File: src/rtl/alu_ctrl_pkg.sv
// Shared definitions for the ALU control path: sequencer states, default
// widths, key indices and the opcode encodings understood by the ALU core.
package alu_ctrl_pkg;

    localparam int DEF_DATA_W = 16;
    localparam int DEF_OP_W   = 4;

    // Bit positions of the three pushbuttons inside the key vectors
    localparam int KEY_A    = 0;
    localparam int KEY_B    = 1;
    localparam int KEY_C    = 2;
    localparam int NUM_KEYS = 3;

    typedef enum logic [1:0] {
        IDLE  = 2'd0,
        START = 2'd1,
        WAIT  = 2'd2,
        LCD   = 2'd3
    } state_t;

    localparam logic [DEF_OP_W-1:0] OPC_ADD = 4'h0;
    localparam logic [DEF_OP_W-1:0] OPC_SUB = 4'h1;
    localparam logic [DEF_OP_W-1:0] OPC_AND = 4'h2;
    localparam logic [DEF_OP_W-1:0] OPC_OR  = 4'h3;
    localparam logic [DEF_OP_W-1:0] OPC_XOR = 4'h4;
    localparam logic [DEF_OP_W-1:0] OPC_SHL = 4'h5;
    localparam logic [DEF_OP_W-1:0] OPC_SHR = 4'h6;
    localparam logic [DEF_OP_W-1:0] OPC_MUL = 4'h7;

endpackage

File: src/rtl/key_debouncer.sv
// Raw active-low pushbutton -> 2-FF synchronizer -> debounced level ->
// one-cycle pulse on the accepted press (high-to-low) transition.
module key_debouncer #(
    parameter int DEBOUNCE_CYCLES = 500000
) (
    input  logic i_clk,
    input  logic i_rst,
    input  logic i_key_n,
    output logic o_press
);

    localparam int CNT_W = $clog2(DEBOUNCE_CYCLES + 1);
    localparam logic [CNT_W-1:0] CNT_LAST = CNT_W'(DEBOUNCE_CYCLES - 1);

    logic             r_sync1;
    logic             r_sync2;
    logic             r_level;
    logic             r_level_d;
    logic             r_press;
    logic [CNT_W-1:0] r_cnt;

    // Released (1) is the reset level so a key held through reset is seen as a fresh press
    always_ff @(posedge i_clk or posedge i_rst) begin
        if (i_rst) begin
            r_sync1   <= 1'b1;
            r_sync2   <= 1'b1;
            r_level   <= 1'b1;
            r_level_d <= 1'b1;
            r_press   <= 1'b0;
            r_cnt     <= '0;
        end else begin
            r_sync1   <= i_key_n;
            r_sync2   <= r_sync1;
            r_level_d <= r_level;
            r_press   <= r_level_d & ~r_level;
            if (r_sync2 == r_level) begin
                r_cnt <= '0;
            end else if (r_cnt >= CNT_LAST) begin
                r_level <= r_sync2;
                r_cnt   <= '0;
            end else begin
                r_cnt <= r_cnt + 1'b1;
            end
        end
    end

    assign o_press = r_press;

endmodule

File: src/rtl/alu_key_sequencer.sv
// Captures operands/opcode from the switch word on debounced key presses,
// launches the ALU, waits for done or timeout, then requests an LCD refresh.
module alu_key_sequencer
    import alu_ctrl_pkg::*;
#(
    parameter int DATA_W          = DEF_DATA_W,
    parameter int OP_W            = DEF_OP_W,
    parameter int DEBOUNCE_CYCLES = 500000,
    parameter int TIMEOUT_CYCLES  = 1024
) (
    input  logic              clk_i,
    input  logic              rst_i,
    input  logic [DATA_W-1:0] data_i,
    input  logic              key_a_n,
    input  logic              key_b_n,
    input  logic              key_c_n,
    output logic [DATA_W-1:0] op_a_o,
    output logic [DATA_W-1:0] op_b_o,
    output logic [OP_W-1:0]   opcode_o,
    output logic              alu_start_o,
    input  logic              alu_done_i,
    output logic              lcd_req_o,
    input  logic              lcd_ack_i,
    output logic              busy_o,
    output logic              timeout_o
);

    localparam int TO_W = $clog2(TIMEOUT_CYCLES + 1);
    localparam logic [TO_W-1:0] TO_LAST = TO_W'(TIMEOUT_CYCLES - 1);

    logic [NUM_KEYS-1:0] w_keys_n;
    logic [NUM_KEYS-1:0] w_press;

    assign w_keys_n[KEY_A] = key_a_n;
    assign w_keys_n[KEY_B] = key_b_n;
    assign w_keys_n[KEY_C] = key_c_n;

    generate
        for (genvar gi = 0; gi < NUM_KEYS; gi++) begin : g_key
            key_debouncer #(
                .DEBOUNCE_CYCLES(DEBOUNCE_CYCLES)
            ) u_debouncer (
                .i_clk  (clk_i),
                .i_rst  (rst_i),
                .i_key_n(w_keys_n[gi]),
                .o_press(w_press[gi])
            );
        end
    endgenerate

    state_t            r_state;
    logic [TO_W-1:0]   r_to_cnt;
    logic [DATA_W-1:0] r_op_a;
    logic [DATA_W-1:0] r_op_b;
    logic [OP_W-1:0]   r_opcode;
    logic              r_alu_start;
    logic              r_lcd_req;
    logic              r_busy;
    logic              r_timeout;

    logic [TO_W-1:0]   w_to_cnt_next;
    logic              w_to_hit;

    // Saturating wait counter; the timeout fires on the edge it reaches its last value
    assign w_to_cnt_next = (r_to_cnt == '1) ? r_to_cnt : r_to_cnt + 1'b1;
    assign w_to_hit      = (w_to_cnt_next >= TO_LAST);

    always_ff @(posedge clk_i or posedge rst_i) begin
        if (rst_i) begin
            r_state     <= IDLE;
            r_to_cnt    <= '0;
            r_op_a      <= '0;
            r_op_b      <= '0;
            r_opcode    <= '0;
            r_alu_start <= 1'b0;
            r_lcd_req   <= 1'b0;
            r_busy      <= 1'b0;
            r_timeout   <= 1'b0;
        end else begin
            r_alu_start <= 1'b0;
            case (r_state)
                IDLE: begin
                    // All simultaneous presses load together, so START sees fresh operands
                    if (w_press[KEY_A]) r_op_a <= data_i;
                    if (w_press[KEY_B]) r_op_b <= data_i;
                    if (w_press[KEY_C]) begin
                        r_opcode    <= data_i[OP_W-1:0];
                        r_state     <= START;
                        r_alu_start <= 1'b1;
                        r_timeout   <= 1'b0;
                        r_busy      <= 1'b1;
                    end
                end
                START: begin
                    r_state   <= WAIT;
                    r_to_cnt  <= '0;
                    r_timeout <= 1'b0;
                end
                WAIT: begin
                    if (alu_done_i) begin
                        r_state   <= LCD;
                        r_lcd_req <= 1'b1;
                    end else if (w_to_hit) begin
                        r_state   <= LCD;
                        r_lcd_req <= 1'b1;
                        r_timeout <= 1'b1;
                        r_to_cnt  <= w_to_cnt_next;
                    end else begin
                        r_to_cnt <= w_to_cnt_next;
                    end
                end
                LCD: begin
                    if (lcd_ack_i) begin
                        r_state   <= IDLE;
                        r_lcd_req <= 1'b0;
                        r_busy    <= 1'b0;
                    end
                end
                default: begin
                    r_state   <= IDLE;
                    r_lcd_req <= 1'b0;
                    r_busy    <= 1'b0;
                end
            endcase
        end
    end

    assign op_a_o      = r_op_a;
    assign op_b_o      = r_op_b;
    assign opcode_o    = r_opcode;
    assign alu_start_o = r_alu_start;
    assign lcd_req_o   = r_lcd_req;
    assign busy_o      = r_busy;
    assign timeout_o   = r_timeout;

endmodule

File: config.mk
export PLATFORM = ihp-sg13g2
export DESIGN_NAME = alu_key_sequencer
export DESIGN_NICKNAME = d
export VERILOG_FILES = /design/src/rtl/alu_ctrl_pkg.sv /design/src/rtl/key_debouncer.sv /design/src/rtl/alu_key_sequencer.sv
export SDC_FILE = /design/constraint.sdc
export NUM_CORES = 1
export LEC_CHECK = 0
export BUFFER_PORTS_ARGS = -buffer_cell sg13g2_buf_2
export CORE_MARGIN = 22
export CORE_UTILIZATION = 50
export CTS_CLUSTER_DIAMETER = 50
export DETAILED_ROUTE_END_ITERATION = 8
export PLACE_DENSITY_LB_ADDON = 0.08
export SYNTH_ARGS = -nofsm -noshare
export SYNTH_HDL_FRONTEND = slang
export SYNTH_HIERARCHICAL = 1
export SYNTH_SLANG_ARGS = --single-unit
File: constraint.sdc
create_clock -name clk_i -period 1.6 [get_ports clk_i]
set_input_delay 0.32 -clock clk_i [delete_from_list [all_inputs] [get_ports clk_i]]
set_output_delay 0.32 -clock clk_i [all_outputs]
set_load 0.005 [all_outputs]
==> results of run 1 <==
## cell usage after synthesis (11+ instances only)
library cell,count
nor2_1,16
nor4_1,15
mux2_1,37
a21oi_1,63
buf_2,11
inv_1,33
nor3_1,25
dfrbpq_1,125
nand3_1,17
o21ai_1,20
nand4_1,18
xor2_1,12
xnor2_1,36
nand2_1,31
## worst paths after layout
check,startpoint,endpoint,slack [ns],cells after the start
min reg2reg,g_key[2].u_debouncer/r_sync1$_DFF_PP1_,g_key[2].u_debouncer/r_sync2$_DFF_PP1_,0.19,0
min,key_a_n,g_key[0].u_debouncer/r_sync1$_DFF_PP1_,0.07,2
max,g_key[1].u_debouncer/r_cnt[0]$_DFF_PP0_,g_key[1].u_debouncer/r_cnt[1]$_DFF_PP0_,0.26,5
max in group asynchronous,rst_i,op_a_o[0]$_DFFE_PP0P_,0.82,4
max reg2reg,g_key[1].u_debouncer/r_cnt[0]$_DFF_PP0_,g_key[1].u_debouncer/r_cnt[1]$_DFF_PP0_,0.26,5
min in group asynchronous,rst_i,g_key[2].u_debouncer/r_sync2$_DFF_PP1_,0.28,2
## per-stage QoR
stage	util, %	std cells
4_1_cts	61.0	663
6_report	61.0	663
3_5_place_dp	53.6	611
3_3_place_gp	53.6	611
5_1_grt	61.0	663
2_1_floorplan	-	528
## logic make-up (layout without fill, tap and decap cells)
| logic type | Yosys count | count (layout) | synth area share [%] |
|---|---|---|---|
| xor+xnor | 48 | 48 | 6.64 |
| compound gates | 96 | 96 | 8.60 |
| mux | 37 | 37 | 6.39 |
| buf+inv | 53 | 188 | 3.96 |
| simple gates | 169 | 169 | 16.1 |
| flops | 125 | 125 | 58.3 |
## power breakdown
group / switching (mW) / internal (mW)
logic: 0.262 / 0.205
registers: 0.153 / 4.52
clock network: 1.14 / 2.96
## flip-flops by register name, summed over array words and instances (netlist names), 2 cells and up
name / count
g_key.u_debouncer/r_sync2: 3
g_key.u_debouncer/r_level_d: 3
g_key.u_debouncer/r_sync1: 3
r_state: 2
op_a_o: 16
r_to_cnt: 11
opcode_o: 4
g_key.u_debouncer/o_press: 3
g_key.u_debouncer/r_cnt: 57
g_key.u_debouncer/r_level: 3
op_b_o: 16
## per-layer routing
| layer | global-route usage, % | vias up |
|---|---|---|
| Metal3 | 10.9 | 69 |
| Metal4 | 0.0751 | 0 |
| Metal5 | 0 | - |
| Metal2 | 16.9 | 1945 |
| Metal1 | - | 2250 |
## final cells by class
| cell class | count | area share, % |
|---|---|---|
| flip-flops and latches | 125 | 48.4 |
| repair buffers | 103 | 6.87 |
| clock inverters | 3 | 0.129 |
| clock buffers | 49 | 11.9 |
| inverters | 33 | 1.42 |
| multi-input cells | 350 | 31.3 |
## critical path, stage by stage (launching register included)
cell and delay (ns):
dfrbpq_1 0.23, and4_1 0.21, a21oi_1 0.12, o21ai_1 0.31, buf_1 0.24, a21oi_1 0.09
==> flow_metrics.py, run 1 <==
metrics = {
    "clock_tree": {
        "cts-htree-levels": 5,
        "root_buffer": "buf_8",
        "hold_buffers": 0,
        "clkLatencyLatePin_ns": 0.37,
        "cts_buffer_depth": 3,
        "tritoncts": "done",
        "cts_resized": 0,
        "cts_setup_buffers": 0,
        "cts_buffers": 49,
        "cts.clk_slew.worst_paths_ns": 0.02,
        "cts_sinks": 125,
    },
    "yosys": {
        "ys_warn_count": 6,
        "synth_top_flop_cell": "dfrbpq_1",
        "synth_top_area_share_pct": 58.3,
        "synthesis.area_um2": 10500,
        "yosysSeqAreaShare_pct": 58.3,
        "synth.area.top_cells": "dfrbpq_1 (58%), mux2_1 (6.4%), a21oi_1 (5.4%)",
        "synth_area_per_cell_um2": 19.9,
        "yosys.area.top_type": "dfrbpq_1",
        "synthesis.nets": 551,
        "netlist_instances": 528,
        "synth_seq_cells": 125,
        "synth_cell_types": 32,
    },
    "setup_path": {
        "critPathLaunchType": "register",
        "cp-end-kind": "register",
        "worstSetupPathType": "reg -> reg",
        "crit_arrival_ns": 1.57,
        "cp.required_ns": 1.83,
        "critPathMaxFanout": 8,
    },
    "timing": {
        "fmax_ghz": 0.747,
        "setup_viol": 0,
        "whs_ns": 0.0661,
        "drv_fanout": 1,
        "worst_pin_slew_ns": 0.369,
        "maxSlewViolCount": 0,
        "fin_ws_ns": 0.261,
        "rsz0062_at_grt": "false",
        "fin_crit_sh_pct": 83.7,
        "finClkSkew_ns": 0.00735,
        "finalHoldViolations": 0,
        "period_minus_slack_ns": 1.34,
        "setup_tns_ns": 0,
        "max_slew_margin_pct": 85.3,
    },
    "detailed_routing": {
        "post_drt_wl_per_cell_um": 26.5,
        "drtIter0Drc": 171,
        "wl_metal4_um": 261,
        "top_layer_used": "Metal4",
        "wl_metal3_mm": 8.11,
        "wl_metal2_mm": 9.20,
        "viasPerCell": 6.43,
        "ant_nets": 0,
        "drc": 0,
        "wl_mm": 17.6,
        "vias": 4264,
        "dr.pass1.iters": 4,
    },
    "placed_design": {
        "dp_worst_setup_slack_ns": 0.263,
        "dpl_cell_area_um2": 11100,
        "io_buffers": 62,
        "dp_hpwl_mm": 13.0,
        "gp_congestion": 0.570,
    },
    "global_routing": {
        "track_usage_pct": 6.79,
        "antenna_found_initial": 0,
        "grt_pass1_wl_mm": 28.4,
        "grt_max_degree": 17,
        "grt-ovfl-total": 0,
        "grt_pass1_vias": 4449,
    },
    "final_layout": {
        "final_nets": 685,
        "multi_input_area_um2": 3960,
        "drive_gt1_share_pct": 19.0,
        "area_growth_pct": 20.5,
        "ff_latch_area_um2": 6120,
        "mostFrequentLayoutCell": "dfrbpq_1",
        "nFillCells": 1016,
        "n_antenna_cell": 0,
        "final_cell_mix": "dfrbpq_1 (125), buf_2 (67), a21oi_1 (63)",
        "stdcell_area_um2": 12700,
    },
    "floorplanning": {
        "nWellTaps": 0,
        "core-area_um2": 20800,
        "start_util_pct": 50.6,
        "io_pins": 63,
        "rows": 38,
        "dieArea_um2": 35700,
        "die_h_um": 189,
        "die_x_um": 189,
    },
    "power_and_ir_drop": {
        "leakagePower_nw": 601,
        "cellPowerDensity_nw_per_um2": 730,
        "power_mw": 9.24,
        "irDropWorstVdd_uv": 13300,
    },
    "flow_run": {
        "cap_violations": 0,
    },
    "min_path": {
        "min_path_type": "in -> reg",
    },
    "status": {
        "status": "finished, violations left",
        "violations": "max-fanout violations",
    },
}
(Power assumes the default switching activity.)
==> inputs of run 2 (changes only) <==
==> constraint.sdc (replaced) <==
create_clock -name clk_i -period 1.3 [get_ports clk_i]
set_input_delay 0.26 -clock clk_i [delete_from_list [all_inputs] [get_ports clk_i]]
set_output_delay 0.26 -clock clk_i [all_outputs]
set_load 0.005 [all_outputs]
==> run 2 against run 1 <==
Against the previous run: the flow still finishes with violations (max-fanout violations); via count is 2.4% higher; final area grew 1.3%; sequential power increased by 23%; worst hold slack worse by 0.034 ns; global-route usage hardly changed; sequential share of layout area is 0.64 points lower; power up 24%; critical path depth down 1; worst setup slack got worse by 0.16 ns; clock power is 24% higher; non-clock buffer count increased by 15; flip-flop and latch count stayed put; critical endpoint is now r_to_cnt[8]$_DFFE_PP0P_; largest cell class unchanged; highest routed layer unchanged.
==> flow_metrics.py, run 2 (same netlist as run 1, synthesis figures left out) <==
metrics = {
    "status": {
        "status": "finished, violations left",
        "violations": "max-fanout violations",
    },
    "setup_path": {
        "worstSetupPathType": "reg -> reg",
        "cpPeakStageDelay_ns": 0.32,
        "cp_slowest_cell": "nor4_2",
        "cp.required_ns": 1.51,
        "cp-end-kind": "register",
        "worstReg2RegEnd": "r_to_cnt[8]$_DFFE_PP0P_",
        "timing.rr.start": "r_to_cnt[1]$_DFFE_PP0P_",
        "path_buf_inv": 0,
        "cp_top_family": "simple AND/OR/NAND/NOR gates",
        "rr_worst_depth": 4,
        "critPathMaxFanout": 8,
        "critPathLaunchType": "register",
        "rrSetupSlack_ns": 0.1,
        "crit_chain": "nand3_1 -> nor4_2 -> and4_1 -> nor3_1",
        "crit_arrival_ns": 1.42,
    },
    "global_routing": {
        "grt_use_metal4_pct": 0,
        "grt_pass1_wl_mm": 28.8,
        "track_usage_pct": 6.80,
        "grt_max_degree": 17,
        "grt.busiest_layer": "Metal2",
        "metal2_usage_pct": 16.5,
        "grt-ovfl-total": 0,
        "grt_pass1_vias": 4496,
        "use_metal3_pct": 11.3,
        "antenna_found_initial": 0,
    },
    "timing": {
        "maxSlewViolCount": 0,
        "worst_pin_slew_ns": 0.312,
        "max_slew_margin_pct": 87.6,
        "fin_crit_sh_pct": 92.5,
        "period_minus_slack_ns": 1.20,
        "finalHoldViolations": 0,
        "fmax_ghz": 0.831,
        "setup_viol": 0,
        "finClkSkew_ns": 0.0240,
        "drv_fanout": 1,
        "setup_tns_ns": 0,
    },
    "clock_tree": {
        "cts_buffers": 49,
        "clkLatencyLatePin_ns": 0.37,
        "tritoncts": "done",
        "root_buffer": "buf_8",
        "cts-htree-levels": 5,
        "cts.clk_slew.worst_paths_ns": 0.02,
        "cts_buffer_depth": 3,
        "cts_sinks": 125,
    },
    "final_layout": {
        "n_antenna_cell": 0,
        "mostFrequentLayoutCell": "dfrbpq_1",
        "regMostFlops": "g_key.u_debouncer/r_cnt",
        "final_nets": 700,
        "largest_reg_flops": 57,
        "nFillCells": 1005,
        "stdcell_area_um2": 12800,
        "final_cell_mix": "dfrbpq_1 (125), buf_2 (76), a21oi_1 (63)",
        "area_growth_pct": 22.1,
        "drive_gt1_share_pct": 20.5,
        "fin_util_pct": 61.8,
    },
    "detailed_routing": {
        "drtIter0Drc": 200,
        "dr.pass1.iters": 4,
        "vias": 4365,
        "post_drt_wl_per_cell_um": 26.3,
        "wl_mm": 17.8,
        "drc": 0,
        "viasPerCell": 6.44,
        "ant_nets": 0,
    },
    "placed_design": {
        "dp_hpwl_mm": 12.7,
        "io_buffers": 62,
        "dpl_cell_area_um2": 11200,
        "gp_congestion": 0.571,
    },
    "floorplanning": {
        "core-area_um2": 20800,
        "die_x_um": 189,
        "dieArea_um2": 35700,
        "nWellTaps": 0,
        "die_h_um": 189,
        "rows": 38,
        "io_pins": 63,
        "start_util_pct": 50.6,
    },
    "power_and_ir_drop": {
        "power_mw": 11.4,
        "leakagePower_nw": 593,
        "cellPowerDensity_nw_per_um2": 893,
        "irDropWorstVdd_uv": 10400,
    },
    "min_path": {
        "hold_path_depth": 2,
        "min_from": "key_a_n",
        "min_to": "g_key[0].u_debouncer/r_sync1$_DFF_PP1_",
        "min_path_type": "in -> reg",
    },
    "flow_run": {
        "cap_violations": 0,
    },
}
[run 2: cell types whose count changed in the layout (fill, tap and decap cells not counted), sizes merged]
| cell | delta |
|---|---|
| buf | +13 |
| dlygate4sd3 | +2 |
[run 2: worst max path at each step]
| stage | from | endpoint | slack (ns) | depth (start not counted) |
|---|---|---|---|---|
| global route | g_key[0].u_debouncer/r_cnt[1]$_DFF_PP0_ | g_key[0].u_debouncer/r_cnt[2]$_DFF_PP0_ | -0.02 | 5 |
| detailed placement | g_key[0].u_debouncer/r_cnt[1]$_DFF_PP0_ | g_key[0].u_debouncer/r_cnt[6]$_DFF_PP0_ | 0.11 | 5 |
| finish | r_to_cnt[1]$_DFFE_PP0P_ | r_to_cnt[8]$_DFFE_PP0P_ | 0.1 | 4 |
| floorplan | r_to_cnt[1]$_DFFE_PP0P_ | r_to_cnt[6]$_DFFE_PP0P_ | 0.29 | 4 |
| global placement | g_key[2].u_debouncer/r_cnt[0]$_DFF_PP0_ | g_key[2].u_debouncer/r_cnt[1]$_DFF_PP0_ | 0.14 | 5 |
| CTS | g_key[0].u_debouncer/r_cnt[1]$_DFF_PP0_ | g_key[0].u_debouncer/r_cnt[2]$_DFF_PP0_ | 0.10 | 5 |
[run 2: layout make-up]
cell class | instances | area (µm²) | area share, %
repair buffers | 118 | 1030 | 8.01
inverters | 33 | 181 | 1.42
multi-input cells | 350 | 3970 | 31.0
clock inverters | 3 | 16.3 | 0.127
flip-flops and latches | 125 | 6120 | 47.8
clock buffers | 49 | 1500 | 11.7
[run 2: what timing repair did]
action                     in CTS  in global routing
setup endpoints to repair       0                 30
hold endpoints to repair        2                  0
setup buffers                   0                  5
resized for setup               0                  5
hold buffers                    2                  0
[run 2: power by group]
part	switching [mW]	total, mW	internal (mW)
combinational	0.338	0.601	0.262
clock	1.44	5.09	3.65
sequential	0.196	5.76	5.56
total	1.97	11.4	9.47
[run 2: stage by stage]
stage | instances | setup WS [ns] | hold slack, ns
3_3_place_gp | 619 | 0.141 | 0.185
4_1_cts | 673 | 0.100 | 0.0222
5_1_grt | 678 | -0.0151 | 0.0421
2_1_floorplan | 528 | 0.292 | 0.184
6_report | 678 | 0.0972 | 0.0321
3_5_place_dp | 619 | 0.107 | 0.184
[run 2: per-layer routing]
layer   part of all wire, %  wire (µm)  up-vias
Metal2                   51       9110     2008
Metal3                   47       8350       82
Metal4                  1.9        339        0
Metal1                    -          -     2275
Metal5                    0          0        -
[run 2: worst register-to-register path: stages (launching register included)]
cell and delay (ns):
dfrbpq_1 0.23, nand3_1 0.24, nor4_2 0.32, and4_1 0.23
nor3_1 0.04
==> inputs of run 3 (changes only) <==
--- a/config.mk
+++ b/config.mk
@@ -11,6 +11,7 @@
 export CTS_CLUSTER_DIAMETER = 50
 export DETAILED_ROUTE_END_ITERATION = 8
 export PLACE_DENSITY_LB_ADDON = 0.08
+export SETUP_SLACK_MARGIN = 0.2
 export SYNTH_ARGS = -nofsm -noshare
 export SYNTH_HDL_FRONTEND = slang
 export SYNTH_HIERARCHICAL = 1
==> run 3 against run 2 <==
Against the previous run: the run still ends with max-fanout violations unresolved; first-iteration DRC count increased by 18%; sequential power about the same; register-to-register slack improved by 0.14 ns; fmax increased by 13%; via count increased by 3.8%; die area unchanged; non-clock buffer count increased by 33; sequential share of layout area decreased by 1.7 points; routed wire length increased by 4.8%; critical path depth unchanged; utilization increased by 2.9 points; count of clock-buffer cells in the layout unchanged; critical path type unchanged; largest cell class unchanged.
==> flow_metrics.py, run 3 (same netlist as run 1, synthesis figures left out) <==
metrics = {
    "status": {
        "status": "finished, violations left",
        "violations": "max-fanout violations",
    },
    "clock_tree": {
        "cts_buffer_depth": 3,
        "cts_buffers": 49,
        "tritoncts": "done",
        "cts.clk_slew.worst_paths_ns": 0.02,
        "root_buffer": "buf_8",
        "clkLatencyLatePin_ns": 0.37,
        "cts-htree-levels": 5,
        "cts_sinks": 125,
    },
    "final_layout": {
        "regMostFlops": "g_key.u_debouncer/r_cnt",
        "mostFrequentLayoutCell": "dfrbpq_1",
        "area_growth_pct": 27.8,
        "final_nets": 733,
        "final_cell_mix": "dfrbpq_1 (97), buf_2 (87), a21oi_1 (57)",
        "drive_gt1_share_pct": 30.2,
        "stdcell_area_um2": 13400,
        "n_antenna_cell": 0,
        "largest_reg_flops": 57,
    },
    "setup_path": {
        "cpPeakStageDelay_ns": 0.28,
        "path_buf_inv": 0,
        "crit_chain": "nand4_1 -> or4_1 -> or3_1 -> a22oi_1",
        "worstSetupPathType": "reg -> reg",
        "cp-end-kind": "register",
        "crit_arrival_ns": 1.28,
        "critPathLaunchType": "register",
        "cp_top_family": "simple AND/OR/NAND/NOR gates",
        "cp_slowest_cell": "or4_1",
        "cp.required_ns": 1.52,
        "critPathMaxFanout": 6,
    },
    "timing": {
        "drv_fanout": 1,
        "setup_tns_ns": 0,
        "fin_ws_ns": 0.237,
        "worst_pin_slew_ns": 0.314,
        "rsz0062_at_grt": "true",
        "finClkSkew_ns": 0.0252,
        "setup_viol": 0,
        "max_slew_margin_pct": 87.5,
        "period_minus_slack_ns": 1.06,
        "whs_ns": 0.0351,
        "maxSlewViolCount": 0,
        "fin_crit_sh_pct": 81.8,
        "fmax_ghz": 0.940,
        "finalHoldViolations": 0,
    },
    "placed_design": {
        "dpl_cell_area_um2": 11200,
        "dp_worst_setup_slack_ns": 0.107,
        "gp_congestion": 0.571,
        "io_buffers": 62,
        "dp_hpwl_mm": 12.7,
    },
    "detailed_routing": {
        "drc": 0,
        "viasPerCell": 6.38,
        "vias": 4533,
        "wl_mm": 18.7,
        "post_drt_wl_per_cell_um": 26.2,
        "dr.pass1.iters": 5,
        "ant_nets": 0,
        "drtIter0Drc": 235,
    },
    "global_routing": {
        "grt_pass1_vias": 4552,
        "grt_max_degree": 17,
        "track_usage_pct": 6.88,
        "grt-ovfl-total": 0,
        "grt_pass1_wl_mm": 29.1,
        "antenna_found_initial": 0,
    },
    "floorplanning": {
        "rows": 38,
        "nWellTaps": 0,
        "die_x_um": 189,
        "dieArea_um2": 35700,
        "core-area_um2": 20800,
        "io_pins": 63,
        "start_util_pct": 50.6,
        "die_h_um": 189,
    },
    "flow_run": {
        "cap_violations": 0,
    },
    "power_and_ir_drop": {
        "irDropWorstVdd_uv": 10700,
        "leakagePower_nw": 562,
        "cellPowerDensity_nw_per_um2": 861,
    },
    "min_path": {
        "min_path_type": "in -> reg",
    },
}
## run 3: cell types whose count changed in the layout (fill, tap and decap cells not counted), sizes merged
| cell | previous run | this run |
|---|---|---|
| buf | 165 | 198 |
## run 3: routing by layer
| layer | track usage [%] | vias to the layer above | routed length (µm) |
|---|---|---|---|
| Metal1 | - | 2340 | - |
| Metal2 | 16.8 | 2106 | 9650 |
| Metal3 | 11.3 | 87 | 8540 |
| Metal4 | 0.0501 | 0 | 454 |
| Metal5 | 0 | - | 0 |
## run 3: final timing paths
| check | start | end | slack, ns | cells after the start |
|---|---|---|---|---|
| max | g_key[0].u_debouncer/r_cnt[11]$_DFF_PP0_ | g_key[0].u_debouncer/r_cnt[17]$_DFF_PP0_ | 0.24 | 4 |
| min | key_a_n | g_key[0].u_debouncer/r_sync1$_DFF_PP1_ | 0.04 | 2 |
| max reg2reg | g_key[0].u_debouncer/r_cnt[11]$_DFF_PP0_ | g_key[0].u_debouncer/r_cnt[17]$_DFF_PP0_ | 0.24 | 4 |
| min reg2reg | g_key[0].u_debouncer/r_sync1$_DFF_PP1_ | g_key[0].u_debouncer/r_sync2$_DFF_PP1_ | 0.17 | 0 |
| max in group asynchronous | rst_i | op_b_o[13]$_DFFE_PP0P_ | 0.72 | 4 |
| min in group asynchronous | rst_i | r_state[0]$_DFFE_PP0P_ | 0.20 | 2 |
## run 3: final cells by class
type | count | area, µm²
clock buffers | 49 | 1500
clock inverters | 3 | 16.3
fillers | 987 | 7340
inverters | 33 | 181
multi-input cells | 350 | 4170
flip-flops and latches | 125 | 6170
repair buffers | 151 | 1370
## run 3: through the flow
stage	util [%]	std cells	power (mW)
after floorplan	-	528	6.13
after global placement	54.0	619	6.36
after detailed placement	54.0	619	6.37
after CTS	62.2	685	11.5
after global routing	64.6	711	11.9
final	64.6	711	11.5
## run 3: where the power goes
part           internal, mW  switching [mW]  total (mW)
sequential             5.59           0.195        5.78
clock                  3.65            1.45        5.09
combinational         0.306           0.367       0.674
## run 3: timing repair
action / 4_1_cts / 5_1_grt
hold buffers: 2 / 0
pin swaps: 8 / 32
endpoints found under the setup margin: 76 / 66
gates resized for setup: 9 / 71
setup buffers: 12 / 26
hold endpoints to repair: 2 / 0
cloned: 0 / 0
## run 3: worst reg2reg max path, delay by kind of cell, from the launching register on
| family | cells | stage delay (ns) |
|---|---|---|
| AO/OA/AOI/OAI | 1 | 0.07 |
| flip-flops | 1 | 0.21 |
| AND/OR/NAND/NOR | 3 | 0.62 |
